--- src/rtl/memshare_alloc_sched.sv ---
// rtl/memshare_alloc_sched.sv - memShare allocation scheduler: splits a request mask into port-indexed batches
//
// Purpose:
//   Accepts one requester bitmask per memShare pipeline cycle and issues at most
//   two allocation batches. Each batch grants up to PORT_NUM requesters. Every
//   granted requester gets the shared-port index equal to its rank within the batch.
//
// Ports:
//   sys_clk, rstn     clock and synchronous active-low reset
//   pipe_begin_i      pipeline-cycle-begin flag; gates acceptance
//   rqst_valid_i      request mask valid
//   rqst_mask_i       requester bitmask
//   rqst_ready_o      request accepted when high together with rqst_valid_i
//   alloc_valid_o     batch valid
//   alloc_ready_i     downstream accepts batch
//   alloc_mask_o      requesters granted in this batch
//   alloc_port_o      per-requester port index (PORT_IDX_W bits each), 0 if not granted
//   alloc_seq_o       0 = first sequence, 1 = second sequence
//   alloc_last_o      final batch of the current request
//   isGtr_o           one-cycle pulse: accepted request needs two sequences
//   busy_o            scheduler not idle
//   err_ovf_o         sticky: a request had more than 2*PORT_NUM bits set

module memshare_alloc_sched #(
  parameter  int RQST_NUM   = 12,
  parameter  int PORT_NUM   = 4,
  localparam int PORT_IDX_W = $clog2(PORT_NUM),
  localparam int CNT_W      = $clog2(RQST_NUM + 1)
) (
  input  logic                           sys_clk,
  input  logic                           rstn,
  input  logic                           pipe_begin_i,
  input  logic                           rqst_valid_i,
  input  logic [RQST_NUM-1:0]            rqst_mask_i,
  output logic                           rqst_ready_o,
  output logic                           alloc_valid_o,
  input  logic                           alloc_ready_i,
  output logic [RQST_NUM-1:0]            alloc_mask_o,
  output logic [RQST_NUM*PORT_IDX_W-1:0] alloc_port_o,
  output logic                           alloc_seq_o,
  output logic                           alloc_last_o,
  output logic                           isGtr_o,
  output logic                           busy_o,
  output logic                           err_ovf_o
);

  typedef enum logic [1:0] {
    S_IDLE = 2'd0,
    S_SEQ0 = 2'd1,
    S_SEQ1 = 2'd2
  } state_t;

  state_t                        r_state;
  state_t                        w_state_nxt;

  logic [RQST_NUM-1:0]           r_mask;
  logic                          r_gtr;
  logic                          r_isgtr;
  logic                          r_err;
  logic [RQST_NUM-1:0]           r_alloc_mask;
  logic [RQST_NUM*PORT_IDX_W-1:0] r_alloc_port;
  logic                          r_last;

  logic                          w_accept;
  logic [RQST_NUM-1:0]           w_src;
  logic [CNT_W-1:0]              w_pop;
  logic                          w_gtr;
  logic                          w_ovf;
  logic [RQST_NUM-1:0]           w_b0_mask;
  logic [RQST_NUM-1:0]           w_b1_mask;
  logic [RQST_NUM*PORT_IDX_W-1:0] w_b0_port;
  logic [RQST_NUM*PORT_IDX_W-1:0] w_b1_port;

  assign w_accept = rqst_valid_i & rqst_ready_o;

  // In IDLE the batches are built from the incoming mask so the first batch is
  // registered at acceptance; afterwards they are rebuilt from the latched copy.
  assign w_src = (r_state == S_IDLE) ? rqst_mask_i : r_mask;

  // Rank every set bit from the LSB upward. Ranks 0..PORT_NUM-1 form the first
  // batch, ranks PORT_NUM..2*PORT_NUM-1 the second; higher ranks are dropped.
  always_comb begin
    int cnt;
    cnt       = 0;
    w_b0_mask = '0;
    w_b1_mask = '0;
    w_b0_port = '0;
    w_b1_port = '0;
    for (int i = 0; i < RQST_NUM; i++) begin
      if (w_src[i]) begin
        if (cnt < PORT_NUM) begin
          w_b0_mask[i] = 1'b1;
          w_b0_port[i*PORT_IDX_W +: PORT_IDX_W] = PORT_IDX_W'(cnt);
        end else if (cnt < 2 * PORT_NUM) begin
          w_b1_mask[i] = 1'b1;
          w_b1_port[i*PORT_IDX_W +: PORT_IDX_W] = PORT_IDX_W'(cnt - PORT_NUM);
        end
        cnt = cnt + 1;
      end
    end
    w_pop = CNT_W'(cnt);
  end

  assign w_gtr = (int'(w_pop) > PORT_NUM);
  assign w_ovf = (int'(w_pop) > 2 * PORT_NUM);

  // State register
  always_ff @(posedge sys_clk) begin
    if (!rstn) begin
      r_state <= S_IDLE;
    end else begin
      r_state <= w_state_nxt;
    end
  end

  // Next-state logic
  always_comb begin
    w_state_nxt = r_state;
    case (r_state)
      S_IDLE: begin
        // An empty mask is consumed without producing a batch.
        if (w_accept && (w_pop != '0)) begin
          w_state_nxt = S_SEQ0;
        end
      end
      S_SEQ0: begin
        if (alloc_ready_i) begin
          w_state_nxt = r_gtr ? S_SEQ1 : S_IDLE;
        end
      end
      S_SEQ1: begin
        if (alloc_ready_i) begin
          w_state_nxt = S_IDLE;
        end
      end
      default: w_state_nxt = S_IDLE;
    endcase
  end

  // State-decoded outputs
  always_comb begin
    rqst_ready_o  = 1'b0;
    alloc_valid_o = 1'b0;
    alloc_seq_o   = 1'b0;
    busy_o        = 1'b0;
    case (r_state)
      S_IDLE: rqst_ready_o = pipe_begin_i;
      S_SEQ0: begin
        alloc_valid_o = 1'b1;
        busy_o        = 1'b1;
      end
      S_SEQ1: begin
        alloc_valid_o = 1'b1;
        alloc_seq_o   = 1'b1;
        busy_o        = 1'b1;
      end
      default: ;
    endcase
  end

  // Batch registers. They only change on acceptance or on a completed
  // transfer, so they hold stable while the downstream stalls.
  always_ff @(posedge sys_clk) begin
    if (!rstn) begin
      r_mask       <= '0;
      r_gtr        <= 1'b0;
      r_isgtr      <= 1'b0;
      r_err        <= 1'b0;
      r_alloc_mask <= '0;
      r_alloc_port <= '0;
      r_last       <= 1'b0;
    end else begin
      r_isgtr <= 1'b0;
      if (w_accept) begin
        r_mask       <= rqst_mask_i;
        r_gtr        <= w_gtr;
        r_isgtr      <= w_gtr;
        r_alloc_mask <= w_b0_mask;
        r_alloc_port <= w_b0_port;
        r_last       <= (w_pop != '0) && !w_gtr;
        if (w_ovf) begin
          r_err <= 1'b1;
        end
      end else if (alloc_valid_o && alloc_ready_i) begin
        if ((r_state == S_SEQ0) && r_gtr) begin
          r_alloc_mask <= w_b1_mask;
          r_alloc_port <= w_b1_port;
          r_last       <= 1'b1;
        end else begin
          r_alloc_mask <= '0;
          r_alloc_port <= '0;
          r_last       <= 1'b0;
        end
      end
    end
  end

  assign alloc_mask_o = r_alloc_mask;
  assign alloc_port_o = r_alloc_port;
  assign alloc_last_o = r_last;
  assign isGtr_o      = r_isgtr;
  assign err_ovf_o    = r_err;

endmodule

--- config.mk ---
export PLATFORM = asap7
export DESIGN_NAME = memshare_alloc_sched
export DESIGN_NICKNAME = d
export VERILOG_FILES = /design/src/rtl/memshare_alloc_sched.sv
export SDC_FILE = /design/constraint.sdc
export NUM_CORES = 1
export LEC_CHECK = 0
export BUFFER_PORTS_ARGS = -buffer_cell BUFx3_ASAP7_75t_R
export CORE_UTILIZATION = 40
export CORNER = BC
export CTS_BUF_LIST = BUFx16f_ASAP7_75t_R
export DETAILED_ROUTE_END_ITERATION = 8
export PLACE_DENSITY = 0.71
export SLEW_MARGIN = 15
export SYNTH_ARGS = -nofsm -noshare
export SYNTH_HDL_FRONTEND = slang
export SYNTH_SLANG_ARGS = --single-unit
--- constraint.sdc ---
# times in ps, capacitances in fF
create_clock -name sys_clk -period 420 [get_ports sys_clk]
set_input_delay 84 -clock sys_clk [delete_from_list [all_inputs] [get_ports sys_clk]]
set_output_delay 84 -clock sys_clk [all_outputs]
set_load 0.5 [all_outputs]
# Word-level counts from Yosys, hierarchy flattened
# Index checks and enable logic that the tools add are counted.
[totals]
ff_bits = 54
rom_bits = 0
latchBits = 0
mem_bits_rw = 0
memories = 0
in_bits = 17
output_inout_bits = 43
word_cells = 216
[classes]
muxes = 141
mul = 0
div = 0
eq_ne = 5
shifts = 0
n_reduce_logical = 13
bitwise_logic = 2
order_cmp = 24
add_sub_neg = 22
[ops]
columns = ["op", "count"]
rows = [
  ["$lt 32x4->1 const B", 11],
  ["$lt 32x5->1 const B", 11],
  ["$add 32x2->32 const B", 10],
  ["$mux 32", 10],
  ["$mux 2", 59],
  ["$mux 24", 3],
  ["$mux 1", 63],
  ["$mux 12", 4],
  ["$sub 2x1->2 const B", 11],
  ["$pmux 2 s3", 1],
  ["$add 4x2->4 const B", 1],
  ["$gt 4x3->1 const B", 1],
  ["$gt 4x4->1 const B", 1],
  ["$logic_and 1x1->1", 4],
  ["$mux 4", 1],
  ["$ne 2x2->1 const B", 2],
  ["$reduce_and 2->1", 2],
  ["$reduce_bool 4->1", 1],
  ["$reduce_or 2->1", 2],
  ["$reduce_and 3->1", 1],
  ["$eq 2x1->1 const B", 1],
  ["$eq 2x2->1 const B", 1],
  ["$logic_not 2->1", 1],
  ["$ne 2x1->1 const B", 1],
  ["4 further kinds", 4],
]

# Depth between registers and ports, before layout
# Gate-level depths: netlist of run 1.
[depth]
depth_word = 30
mapped_depth = 16
mapped_depth_nobuf = 13

# Worst setup path after synthesis of run 1
# Ideal clock, no wire load.
[synth_path]
path_type = "input to register"
start = "input rqst_mask_i[1]"
end = "register r_alloc_port[22], in the netlist alloc_port_o[22]"
setup_time_ps = 9.4
path_stages = 14
path_buffers = 1
required_ps = 410.6
path_slack_ps = 9.8
arrival_time_ps = 400.9
cell_sequence = "XOR2x2 > NOR3x1 > OR4x1 > BUFx6f > OA211x2 > OR3x1 > XOR2x2 > XNOR2x1 > OAI21x1 > AO21x1 > XNOR2x2 > AND2x2 > OA211x2 > AO32x2"
[synth_between]
elab_chain_cells = 27
elab_cells_between_ends = 31
cone_classes = "10 x add/sub; 2 x order compare; 19 x mux"
[synth_lines]
columns = ["element", "line_no", "text"]
rows = [
  ["start, declared", "34", "input logic [RQST_NUM-1:0] rqst_mask_i,"],
  ["$mux 12 *", "78", "assign w_src = (r_state == S_IDLE) ? rqst_mask_i : r_mask;"],
  ["$mux 32 *", "90", "if (w_src[i]) begin"],
  ["$add 32x2->32", "98", "cnt = cnt + 1;"],
  ["$mux 32 *", "90", ""],
  ["$add 32x2->32", "98", ""],
  ["$mux 32 *", "90", ""],
  ["$add 32x2->32", "98", ""],
  ["$mux 32 *", "90", ""],
  ["[11 not listed]", "--", ""],
  ["$mux 32 *", "90", ""],
  ["$lt 32x5->1 or $sub 2x1->2 (tied branches)", "94, 96", ""],
  ["$mux 2", "94", "end else if (cnt < 2 * PORT_NUM) begin"],
  ["$mux 2", "91", "if (cnt < PORT_NUM) begin"],
  ["$mux 2", "90", ""],
  ["$mux 24", "185", "if ((r_state == S_SEQ0) && r_gtr) begin"],
  ["$mux 24", "184", "end else if (alloc_valid_o && alloc_ready_i) begin"],
  ["$mux 24 *", "174", "if (w_accept) begin"],
  ["end signal, assigned", "179", "r_alloc_port <= w_b0_port;"],
  ["end signal, assigned", "187", "r_alloc_port <= w_b1_port;"],
  ["end, declared", "61", "logic [RQST_NUM*PORT_IDX_W-1:0] r_alloc_port;"],
]
# Mark *: on every way between the ends. The rest lies on a longest branch, timed or not. The select of a mux whose other input is x is not followed.
# A chain may end at the register's enable or synchronous reset.

# Final worst setup path of run 1
[layout_path]
start = "register r_state[1]"
end = "register r_alloc_port[22], in the netlist alloc_port_o[22]"
[layout_between]
elab_chain_cells = 30
elab_cells_between_ends = 43
cone_classes = "11 x add/sub; 2 x order compare; 2 x eq/ne; 22 x mux; 1 x bitwise; 5 x reduce/logical"
[layout_lines]
columns = ["element", "line_no", "text"]
rows = [
  ["start, declared", "53", "state_t r_state;"],
  ["start signal, assigned", "112", "r_state <= w_state_nxt;"],
  ["$logic_not 2->1", "78, 146", ""],
  ["$mux 12", "78", ""],
  ["$mux 1", "90", ""],
  ["$add 32x2->32", "98", ""],
  ["$mux 32", "90", ""],
  ["$add 32x2->32", "98", ""],
  ["$mux 32", "90", ""],
  ["$add 32x2->32", "98", ""],
  ["[14 not listed]", "--", ""],
  ["$mux 32", "90", ""],
  ["$lt 32x5->1 or $sub 2x1->2 (tied branches)", "94, 96", ""],
  ["$mux 2", "94", ""],
  ["$mux 2", "91", ""],
  ["$mux 2", "90", ""],
  ["$mux 24", "185", ""],
  ["$mux 24", "184", ""],
  ["$mux 24", "174", ""],
]
# Parallel ways exist; a longest one is shown, timed or not. The select of a mux whose other input is x is not followed.

==> flow_metrics.env, run 1 <==
export IMPL_drt_iter0_markers=93
export IMPL_run_status="finished clean"
export IMPL_first_global_vias=3117
export IMPL_worstSetupPathDepth=14
export IMPL_syn_cell_area_sq_um=47.1
export IMPL_routed_wire_length_per_instance_um=1.77
export IMPL_place_detailed_hpwl_um=685
export IMPL_final_fill_count=592
export IMPL_horizontal_extent_of_the_die_um=12.8
export IMPL_critical_path_slowest_cell="DFFHQNx1_ASAP7_75t_R"
export IMPL_rr_worst_depth=14
export IMPL_worstSetupStartpoint="r_state[1]"
export IMPL_slew_headroom_pct=64.8
export IMPL_route_m3_wl_um=416
export IMPL_grt_setup_unrepaired="no"
export IMPL_worst_slew_pin_slew_ps=113
export IMPL_vias_per_cell=6.46
export IMPL_initial_utilization_pct=41.4
export IMPL_clock_path_buffers=2
export IMPL_post_cts_resize_count=0
export IMPL_drt_pass1_iter_count=2
export IMPL_critical_path_max_fanout=11
export IMPL_globalRouteTotalUtil_pct=6.78
export IMPL_yosys_cell_types_count=40
export IMPL_timing_max_transition_violations_final=0
export IMPL_finish_net_count=449
export IMPL_worstPathRequired_ps=453
export IMPL_critical_path_endpoint_type="flip-flop"
export IMPL_p_per_area_mw_per_mm2=20200
export IMPL_m3_usage_pct=13.2
export IMPL_critical_path_endpoint="alloc_port_o[22]"
export IMPL_cp_start_kind="flip-flop"
export IMPL_fin_setup_tns_ps=0
export IMPL_final_antenna_net_count=0
export IMPL_fmax_mhz=2570
export IMPL_critPathTopFamily="compound AO/OA/AOI/OAI gates"
export IMPL_num_antenna_cells=0
export IMPL_detail_route_drc_violations=0
export IMPL_worst_setup_path_type="reg2reg"
export IMPL_regToRegStartpoint="r_state[1]"
export IMPL_synth_sequential_area_ratio_pct=31.6
export IMPL_number_of_instances_in_the_synthesized_netlist=380
export IMPL_row_count=39
export IMPL_synth_top_cells_by_area="DFFHQNx1_ASAP7_75t_R 32%, AND2x2_ASAP7_75t_R 8.4%, NAND2x1_ASAP7_75t_R 7.1%"
export IMPL_hold_viol_final=0
export IMPL_clock_tree_htree_level_count=2
export IMPL_leakage_power_figure_nw=39.1
export IMPL_timing_reg2reg_setup_slack_ps=31
export IMPL_cts_buffers_inserted=5
export IMPL_multi_input_area_sq_um=28.1
export IMPL_yosys_most_used_dff="DFFHQNx1_ASAP7_75t_R"
export IMPL_wl_m2_um=377
export IMPL_grt_max_degree=54
export IMPL_number_of_i_o_port_buffers=56
export IMPL_via_count=3302
export IMPL_grt_most_used_layer="M2"
export IMPL_fin_ws_ps=31.0
export IMPL_flow_area_growth_from_synthesis_pct=16.9
export IMPL_wire_length_of_the_first_global_routing_pass_um=1470
export IMPL_grt_m4_usage_pct=2.22
export IMPL_layout_worst_path_cycle_share_pct=92.6
export IMPL_post_cts_hold_buffer_count=0
export IMPL_crit_reg2reg_capture="alloc_port_o[22]"
export IMPL_dpl_cell_count=503
export IMPL_synth_top_cell_by_area="DFFHQNx1_ASAP7_75t_R"
export IMPL_post_place_setup_slack_ps=-0.985
export IMPL_global_route_usage_m2_pct=15.8
export IMPL_post_layout_minimum_cycle_time_ps=389
export IMPL_floorplan_core_area_sq_um=114
export IMPL_clkLatencyLatePin_ps=34
export IMPL_synthArstFlopShare_pct=0
export IMPL_cts_root_buffer="BUFx16f_ASAP7_75t_R"
export IMPL_finalNonFillerCells=511
export IMPL_floorplan_io_pins=60
export IMPL_final_setup_viol_count=0
export IMPL_drv_cap=0
export IMPL_peakVddDrop_mv=7.64
export IMPL_ys_ff_latch=51
export IMPL_syn_mean_instance_area_sq_um=0.124
export IMPL_final_seq_area_sq_um=14.9
export IMPL_worst_setup_hold_path_clk_slew_ps=10
export IMPL_drt_wl_total_um=903
export IMPL_layout_cell_share_with_drive_strength_beyond_1_pct=46.9
export IMPL_crit_buf_inv=1
export IMPL_critical_path_max_stage_delay_ps=55
export IMPL_timing_critical_path_cells="NAND2x2 -> BUFx3 -> NAND2x1 -> OA21x2 -> OA211x2 -> OR3x1 -> XOR2x2 -> XNOR2x1 -> NAND2x1 -> AO21x1 -> XNOR2x2 -> AND2x2 -> OA211x2 -> AO32x2"
export IMPL_die_height_um=12.8
export IMPL_grt_overflow=0
export IMPL_wl_m4_um=79
export IMPL_yosysWarningCount=1
export IMPL_cts_sinks=51
export IMPL_die_area_sq_um=165
export IMPL_worst_endpoint_arrival_ps=422
export IMPL_netlist_top_cells_count="51 x DFFHQNx1_ASAP7_75t_R, 45 x AND2x2_ASAP7_75t_R, 43 x INVx1_ASAP7_75t_R"
export IMPL_worst_clock_skew_ps=3.01
export IMPL_synth_top_cell_area_share_pct=31.6
export IMPL_worstHoldPathType="reg2reg"
export IMPL_cts_setup_buffers=0
export IMPL_gp_weighted_congestion=0.553
export IMPL_cts_tree="built"
export IMPL_post_synth_top_count_cell="DFFHQNx1_ASAP7_75t_R"
-- cell type report --
type / count / share of cell area [%]
Sequential cell: 51 / 27.0
Tie cell: 3 / 0.238
Inverter: 43 / 3.42
Clock buffer: 5 / 2.91
Multi-Input combinational cell: 259 / 51.0
Clock inverter: 3 / 0.265
Timing Repair Buffer: 69 / 11.0
Tap cell: 78 / 4.13
-- sequential cells by signal, indices dropped and copies added (netlist names) --
name	flops
alloc_mask_o	12
alloc_port_o	21
r_gtr	1
err_ovf_o	1
alloc_last_o	1
r_mask	12
isGtr_o	1
r_state	2
-- cells by family (layout without fill, tap and decap cells) --
| logic type | count (synthesis) | in the layout | synth area share (%) |
|---|---|---|---|
| simple gates | 134 | 134 | 26.6 |
| compound gates | 92 | 92 | 21.9 |
| buf+inv | 69 | 120 | 8.64 |
| flops | 51 | 51 | 31.6 |
| xor+xnor | 30 | 30 | 10.4 |
| fa+ha+maj | 3 | 3 | 0.836 |
| other cells | 1 | 3 | 0.0929 |
-- worst min path at each step --
stage | from | end | cells past startpoint
5_1_grt | alloc_port_o[17] | alloc_port_o[17] | 2
2_1_floorplan | err_ovf_o | err_ovf_o | 2
4_1_cts | err_ovf_o | err_ovf_o | 2
3_3_place_gp | err_ovf_o | err_ovf_o | 2
3_5_place_dp | err_ovf_o | err_ovf_o | 2
6_report | alloc_mask_o[5] | alloc_mask_o[5] | 2
-- per-layer routing --
layer,vias to the layer above,part of all wire (%)
M4,33,8.7
M1,1351,-
M2,1757,42
M5,0,3.2
M7,-,0
M6,0,0
M3,161,46
-- layout by cell type (no fill, tap or decap), types with 2 or more instances in the layout --
master                Yosys  final
AND2x2_ASAP7_75t_R       45     45
TIELOx1_ASAP7_75t_R       1      3
OA211x2_ASAP7_75t_R      15     15
AND3x1_ASAP7_75t_R       13     13
INVx1_ASAP7_75t_R        43     45
AOI21x1_ASAP7_75t_R       4      4
AO22x1_ASAP7_75t_R        4      4
AOI211x1_ASAP7_75t_R      2      2
AND4x1_ASAP7_75t_R        6      6
BUFx3_ASAP7_75t_R         2     69
XNOR2x2_ASAP7_75t_R      14     14
AO32x2_ASAP7_75t_R        2      2
DFFHQNx1_ASAP7_75t_R     51     51
BUFx16f_ASAP7_75t_R       0      5
NOR2x1_ASAP7_75t_R        6      6
OR3x1_ASAP7_75t_R         4      4
XNOR2x1_ASAP7_75t_R       4      4
OAI22x1_ASAP7_75t_R       7      7
OAI21x1_ASAP7_75t_R       8      8
AO21x1_ASAP7_75t_R       19     19
MAJx2_ASAP7_75t_R         3      3
OA21x2_ASAP7_75t_R       22     22
AO32x1_ASAP7_75t_R        8      8
XOR2x2_ASAP7_75t_R       11     11
NAND2x1_ASAP7_75t_R      38     38
NAND2x2_ASAP7_75t_R       2      2
OR4x1_ASAP7_75t_R         2      2
NOR3x1_ASAP7_75t_R        3      3
OR2x2_ASAP7_75t_R         8      8
-- worst register-to-register path, delay by kind of cell, from the launching register on --
family | cells | stage delay (ps)
xor gates and xnor gates | 3 | 87
and+or+nand+nor | 5 | 101
AOI/OAI and AO/OA | 5 | 119
DFF | 1 | 55
buffers and inverters | 1 | 28
-- power by group --
part | switching [mW] | leakage (nW) | internal [mW]
combinational | 0.340 | 29.1 | 0.367
clock | 0.0706 | 1.70 | 0.110
sequential | 0.00969 | 8.36 | 0.212
-- through the flow --
stage	area [sq um]	power, mW	hold WS [ps]	utilization [%]
after floorplan	47.2	0.842	45.4	-
after global placement	53.3	0.927	47.3	46.9
after detailed placement	53.3	0.932	47.3	46.9
after CTS	55.0	1.11	47.9	48.4
after global routing	55.0	1.14	49.1	48.4
final	55.0	1.11	47.8	48.4
(Power assumes the default switching activity.)
==> run 2, diff against run 1 <==
--- a/config.mk
+++ b/config.mk
@@ -10,6 +10,7 @@
 export CORNER = BC
 export CTS_BUF_LIST = BUFx16f_ASAP7_75t_R
 export DETAILED_ROUTE_END_ITERATION = 8
+export GPL_TIMING_DRIVEN = 0
 export PLACE_DENSITY = 0.71
 export SLEW_MARGIN = 15
 export SYNTH_ARGS = -nofsm -noshare
==> run 2 against run 1 <==
Against the previous run:
- setup slack got worse by 20 ps
- fmax decreased by 4.8%
- combinational power decreased by 3%
- die area unchanged
- utilization increased by 1.1 points
- register-to-register slack got worse by 19 ps
- global-route usage increased by 0.47 points
- wire length increased by 6.0%
- flip-flop and latch count unchanged
- largest cell class unchanged
==> flow_metrics.env, run 2 (same netlist as run 1, synthesis figures left out) <==
export IMPL_gp_weighted_congestion=0.534
export IMPL_comb_power_share_pct=61.8
export IMPL_multi_input_area_sq_um=28.1
export IMPL_worst_slew_pin_slew_ps=66.0
export IMPL_worstSetupStartpoint="rqst_mask_i[1]"
export IMPL_critical_path_endpoint_type="flip-flop"
export IMPL_vias_per_cell=6.50
export IMPL_final_antenna_net_count=0
export IMPL_critical_path_max_fanout=7
export IMPL_die_area_sq_um=165
export IMPL_die_height_um=12.8
export IMPL_crit_reg2reg_capture="alloc_port_o[22]"
export IMPL_clkLatencyLatePin_ps=34
export IMPL_worst_setup_hold_path_clk_slew_ps=10
export IMPL_clock_tree_htree_level_count=2
export IMPL_drt_pass1_iter_count=4
export IMPL_globalRouteTotalUtil_pct=7.25
export IMPL_fin_setup_tns_ps=0
export IMPL_flow_area_growth_from_synthesis_pct=19.5
export IMPL_sw_frac_of_total_pct=37.8
export IMPL_worst_clock_skew_ps=2.45
export IMPL_layout_cells_most_common="BUFx3_ASAP7_75t_R"
export IMPL_drt_iter0_markers=63
export IMPL_fmax_mhz=2450
export IMPL_slew_headroom_pct=79.4
export IMPL_layout_cell_share_with_drive_strength_beyond_1_pct=48.6
export IMPL_worstHoldPathType="reg2reg"
export IMPL_floorplan_core_area_sq_um=114
export IMPL_timing_critical_path_cells="BUFx3 -> XOR2x2 -> NOR3x1 -> OR4x1 -> BUFx6f -> OA211x2 -> OR3x1 -> XOR2x2 -> XNOR2x1 -> OAI21x1 -> AO21x1 -> XNOR2x2 -> AND2x2 -> OA211x2 -> AO32x2"
export IMPL_rr_worst_depth=14
export IMPL_place_detailed_hpwl_um=739
export IMPL_run_status="finished clean"
export IMPL_number_of_i_o_port_buffers=55
export IMPL_cts_setup_buffers=0
export IMPL_switching_pwr_uw=421
export IMPL_post_cts_hold_buffer_count=0
export IMPL_leakage_power_figure_nw=40.3
export IMPL_post_layout_minimum_cycle_time_ps=409
export IMPL_timing_reg2reg_setup_slack_ps=12
export IMPL_critical_path_slowest_cell="XNOR2x2_ASAP7_75t_R"
export IMPL_clock_power_share_pct=18.3
export IMPL_grt_setup_unrepaired="no"
export IMPL_clock_path_buffers=2
export IMPL_drv_cap=0
export IMPL_initial_utilization_pct=41.4
export IMPL_peakVddDrop_mv=7.31
export IMPL_final_seq_area_sq_um=14.9
export IMPL_regToRegStartpoint="r_state[1]"
export IMPL_final_setup_viol_count=0
export IMPL_num_antenna_cells=0
export IMPL_worst_setup_path_type="in2reg"
export IMPL_p_per_area_mw_per_mm2=19800
export IMPL_grt_max_degree=16
export IMPL_cp_start_kind="input pin"
export IMPL_first_global_vias=3263
export IMPL_post_cts_resize_count=0
export IMPL_total_power_mw=1.12
export IMPL_via_count=3393
export IMPL_critical_path_max_stage_delay_ps=33
export IMPL_final_fill_count=613
export IMPL_row_count=39
export IMPL_cts_buffers_inserted=5
export IMPL_hold_viol_final=0
export IMPL_p_seq_share_pct=19.8
export IMPL_worstPathRequired_ps=448
export IMPL_finish_net_count=461
export IMPL_flip_flop_count_of_the_largest_register_after_layout=21
export IMPL_final_core_util_pct=49.5
export IMPL_layout_worst_path_cycle_share_pct=97.3
export IMPL_critical_path_endpoint="alloc_port_o[22]"
export IMPL_worst_endpoint_arrival_ps=437
export IMPL_floorplan_io_pins=60
export IMPL_drt_wl_total_um=957
export IMPL_p_int_uw=694
export IMPL_cts_sinks=51
export IMPL_horizontal_extent_of_the_die_um=12.8
export IMPL_detail_route_drc_violations=0
export IMPL_routed_wire_length_per_instance_um=1.83
export IMPL_wire_length_of_the_first_global_routing_pass_um=1550
export IMPL_timing_max_transition_violations_final=0
export IMPL_grt_overflow=0
export IMPL_cts_root_buffer="BUFx16f_ASAP7_75t_R"
export IMPL_most_common_layout_cells="57 x BUFx3_ASAP7_75t_R, 51 x DFFHQNx1_ASAP7_75t_R, 45 x AND2x2_ASAP7_75t_R, 43 x INVx1_ASAP7_75t_R, 38 x NAND2x1_ASAP7_75t_R"
export IMPL_cts_tree="built"
run 2: cell count changes in the layout (fill, tap and decap cells not counted), sizes merged:
cell / before / now
BUF: 74 / 87
INV: 46 / 44
run 2: worst min-delay path by stage:
stage	start	endpoint	cells after the start
2_1_floorplan	err_ovf_o	err_ovf_o	2
3_3_place_gp	err_ovf_o	err_ovf_o	2
3_5_place_dp	err_ovf_o	err_ovf_o	2
4_1_cts	err_ovf_o	err_ovf_o	2
5_1_grt	err_ovf_o	err_ovf_o	2
6_report	err_ovf_o	err_ovf_o	2
run 2: layout make-up:
| class | count | share of cell area [%] |
|---|---|---|
| inverter | 43 | 3.34 |
| multi-input combinational | 259 | 49.9 |
| tie | 3 | 0.233 |
| timing repair buffer | 55 | 8.55 |
| clock buffer | 6 | 3.42 |
| buffer | 26 | 3.89 |
| clock inverter | 1 | 0.130 |
| tap | 78 | 4.04 |
| sequential | 51 | 26.4 |
run 2: metrics by stage:
stage,worst slack [ps],hold WS (ps),std cells,instance area [sq um]
3_5_place_dp,-24.4,46.8,515,54.3
6_report,11.4,47.4,522,56.2
5_1_grt,1.68,48.0,522,56.2
2_1_floorplan,9.75,45.4,382,47.2
4_1_cts,13.0,47.5,522,56.2
3_3_place_gp,-22.3,46.8,515,54.3
run 2: worst max-delay path: cells and delay by family:
| family | cells | cell delay, ps |
|---|---|---|
| and+or+nand+nor | 4 | 82 |
| xor gates and xnor gates | 4 | 115 |
| AOI/OAI and AO/OA | 5 | 121 |
| buffers and inverters | 2 | 29 |
run 2: power by group through the flow:
stage	registers (mW)	logic, mW	clock network (mW)
after floorplan	0.226	0.616	0
final	0.221	0.689	0.205
after detailed placement	0.227	0.686	0
after CTS	0.222	0.689	0.206
after global placement	0.226	0.683	0
after global routing	0.222	0.717	0.211
run 2: layer usage:
| layer | GRT usage [%] | wire, um | vias to the layer above |
|---|---|---|---|
| M5 | 1.85 | 26 | 0 |
| M1 | - | - | 1375 |
| M6 | 0 | 0 | 0 |
| M4 | 2.25 | 80 | 33 |
| M7 | 0 | 0 | - |
| M3 | 14.8 | 458 | 164 |
| M2 | 16.4 | 391 | 1821 |
==> run 3, diff against run 2 <==
--- a/config.mk
+++ b/config.mk
@@ -6,12 +6,15 @@
 export NUM_CORES = 1
 export LEC_CHECK = 0
 export BUFFER_PORTS_ARGS = -buffer_cell BUFx3_ASAP7_75t_R
-export CORE_UTILIZATION = 40
+export CELL_PAD_IN_SITES_DETAIL_PLACEMENT = 1
+export CELL_PAD_IN_SITES_GLOBAL_PLACEMENT = 2
+export CORE_UTILIZATION = 33
 export CORNER = BC
 export CTS_BUF_LIST = BUFx16f_ASAP7_75t_R
+export CTS_CLUSTER_SIZE = 20
 export DETAILED_ROUTE_END_ITERATION = 8
 export GPL_TIMING_DRIVEN = 0
-export PLACE_DENSITY = 0.71
+export PLACE_DENSITY = 0.85
 export SLEW_MARGIN = 15
 export SYNTH_ARGS = -nofsm -noshare
 export SYNTH_HDL_FRONTEND = slang
==> run 3 against run 2 <==
Against the previous run:
- clock skew grew 0.31 ps
- clock power shrank 12%
- final cell count grew 1.9%
- setup slack lost 5.4 ps
- non-clock buffer count grew 2
- combinational power grew 1%
- utilization shrank 8.6 points
- register-to-register slack is essentially flat
- sequential power is essentially flat
- die area grew 18%
- power shrank 1.4%
==> flow_metrics.env, run 3 (same netlist as run 1, synthesis figures left out) <==
export IMPL_globalRouteTotalUtil_pct=6.91
export IMPL_wl_m2_um=461
export IMPL_place_detailed_hpwl_um=812
export IMPL_dpl_cell_count=523
export IMPL_num_antenna_cells=0
export IMPL_worst_endpoint_arrival_ps=442
export IMPL_worst_slew_pin_slew_ps=65.5
export IMPL_final_setup_viol_count=0
export IMPL_critical_path_max_fanout=7
export IMPL_cts_buffers_inserted=5
export IMPL_drt_iter0_markers=52
export IMPL_rr_worst_depth=14
export IMPL_worst_setup_hold_path_clk_slew_ps=9
export IMPL_floorplan_io_pins=60
export IMPL_worst_clock_skew_ps=2.76
export IMPL_worstHoldPathType="reg2reg"
export IMPL_run_status="finished clean"
export IMPL_critical_path_max_stage_delay_ps=33
export IMPL_floorplan_core_area_sq_um=138
export IMPL_regToRegStartpoint="r_state[1]"
export IMPL_row_count=43
export IMPL_worst_setup_path_type="in2reg"
export IMPL_initial_utilization_pct=34.1
export IMPL_critical_path_endpoint_type="flip-flop"
export IMPL_critical_path_endpoint="alloc_port_o[23]"
export IMPL_layout_worst_path_cycle_share_pct=98.6
export IMPL_worstPathRequired_ps=448
export IMPL_layout_cells_most_common="BUFx3_ASAP7_75t_R"
export IMPL_peakVddDrop_mv=4.96
export IMPL_first_global_vias=3409
export IMPL_timing_max_transition_violations_final=0
export IMPL_clock_tree_htree_level_count=2
export IMPL_horizontal_extent_of_the_die_um=13.9
export IMPL_slew_headroom_pct=79.5
export IMPL_die_height_um=13.9
export IMPL_drt_wl_total_um=1050
export IMPL_cts_sinks=51
export IMPL_flow_area_growth_from_synthesis_pct=19.8
export IMPL_final_antenna_net_count=0
export IMPL_clkLatencyLatePin_ps=33
export IMPL_grt_overflow=0
export IMPL_die_area_sq_um=194
export IMPL_total_power_mw=1.10
export IMPL_post_layout_minimum_cycle_time_ps=414
export IMPL_most_common_layout_cells="59 x BUFx3_ASAP7_75t_R, 51 x DFFHQNx1_ASAP7_75t_R, 45 x AND2x2_ASAP7_75t_R, 43 x INVx1_ASAP7_75t_R, 38 x NAND2x1_ASAP7_75t_R"
export IMPL_detail_route_drc_violations=0
export IMPL_wire_length_of_the_first_global_routing_pass_um=1690
export IMPL_number_of_i_o_port_buffers=55
export IMPL_layout_cell_share_with_drive_strength_beyond_1_pct=48.9
export IMPL_fmax_mhz=2420
export IMPL_critical_path_slowest_cell="XNOR2x2_ASAP7_75t_R"
export IMPL_clock_path_buffers=2
export IMPL_cts_root_buffer="BUFx16f_ASAP7_75t_R"
export IMPL_cts_tree="built"
export IMPL_routed_wire_length_per_instance_um=1.97
export IMPL_drv_cap=0
export IMPL_post_cts_hold_buffer_count=0
export IMPL_via_count=3389
export IMPL_vias_per_cell=6.37
export IMPL_cp_start_kind="input pin"
export IMPL_hold_viol_final=0
export IMPL_finalNonFillerCells=532
export IMPL_drt_pass1_iter_count=3
export IMPL_p_per_area_mw_per_mm2=19500
export IMPL_wl_m4_um=68
export IMPL_finish_net_count=463
export IMPL_leakage_power_figure_nw=40.2
export IMPL_grt_max_degree=15
export IMPL_worst_hold_startpoint="alloc_port_o[17]"
export IMPL_grt_setup_unrepaired="no"
export IMPL_timing_reg2reg_setup_slack_ps=12
export IMPL_timing_critical_path_cells="BUFx3 -> XOR2x2 -> NOR3x1 -> OR4x1 -> BUFx6f -> OA211x2 -> OR3x1 -> XOR2x2 -> XNOR2x1 -> OAI21x1 -> AO21x1 -> XNOR2x2 -> AND2x2 -> OA211x2 -> AO32x2"
export IMPL_route_m3_wl_um=486
export IMPL_crit_reg2reg_capture="alloc_port_o[23]"
export IMPL_flip_flop_count_of_the_largest_register_after_layout=21
export IMPL_worstSetupStartpoint="rqst_mask_i[1]"
export IMPL_gp_weighted_congestion=0.517
==> run 3: per-layer routing <==
metal  vias up  track usage (%)  share of wire (%)
M4          29             2.19                6.5
M2        1851             15.7                 44
M1        1379                -                  -
M3         130             13.5                 46
M7           -                0                  0
M6           0                0                  0
M5           0             2.39                3.0
==> run 3: how the worst min path moves through the flow <==
stage	end	slack [ps]	depth (start not counted)
2_1_floorplan	err_ovf_o	45	2
3_3_place_gp	err_ovf_o	47	2
3_5_place_dp	err_ovf_o	47	2
4_1_cts	err_ovf_o	48	2
5_1_grt	alloc_port_o[17]	49	2
6_report	alloc_port_o[17]	48	2
==> run 3: area by class of cell <==
type	instances	area [sq um]
buffer	26	2.19
clock buffer	5	1.60
clock inverter	2	0.117
fill	896	81.5
inverter	43	1.88
multi-input combinational	259	28.1
sequential	51	14.9
tap	86	2.51
tie	3	0.131
timing repair buffer	57	4.99
==> run 3: worst max-delay path: cells and delay by family <==
kind | cells | cell delay, ps
compound gates | 5 | 122
xor+xnor | 4 | 117
simple gates | 4 | 82
buf+inv | 2 | 30
==> run 3: repair_timing <==
item / in CTS / in global routing
setup endpoints to repair: 0 / 2
gates resized for setup: 0 / 0
setup buffers: 0 / 2
==> run 3: metrics by stage <==
stage	cell area (sq um)	hold WS (ps)	utilization, %	TNS, ps	setup WS [ps]
after global routing	56.4	48.9	40.9	0	0.138
after floorplan	47.2	45.4	-	0	9.75
final	56.4	47.8	40.9	0	6.03
after detailed placement	54.5	47.1	39.5	-129	-27.2
after CTS	56.2	47.8	40.8	0	8.60
after global placement	54.5	47.0	39.5	-101	-23.2
==> run 3: power breakdown <==
group | internal, mW | switching (mW)
clock | 0.110 | 0.0713
sequential | 0.212 | 0.00916
combinational | 0.353 | 0.344
total | 0.675 | 0.424
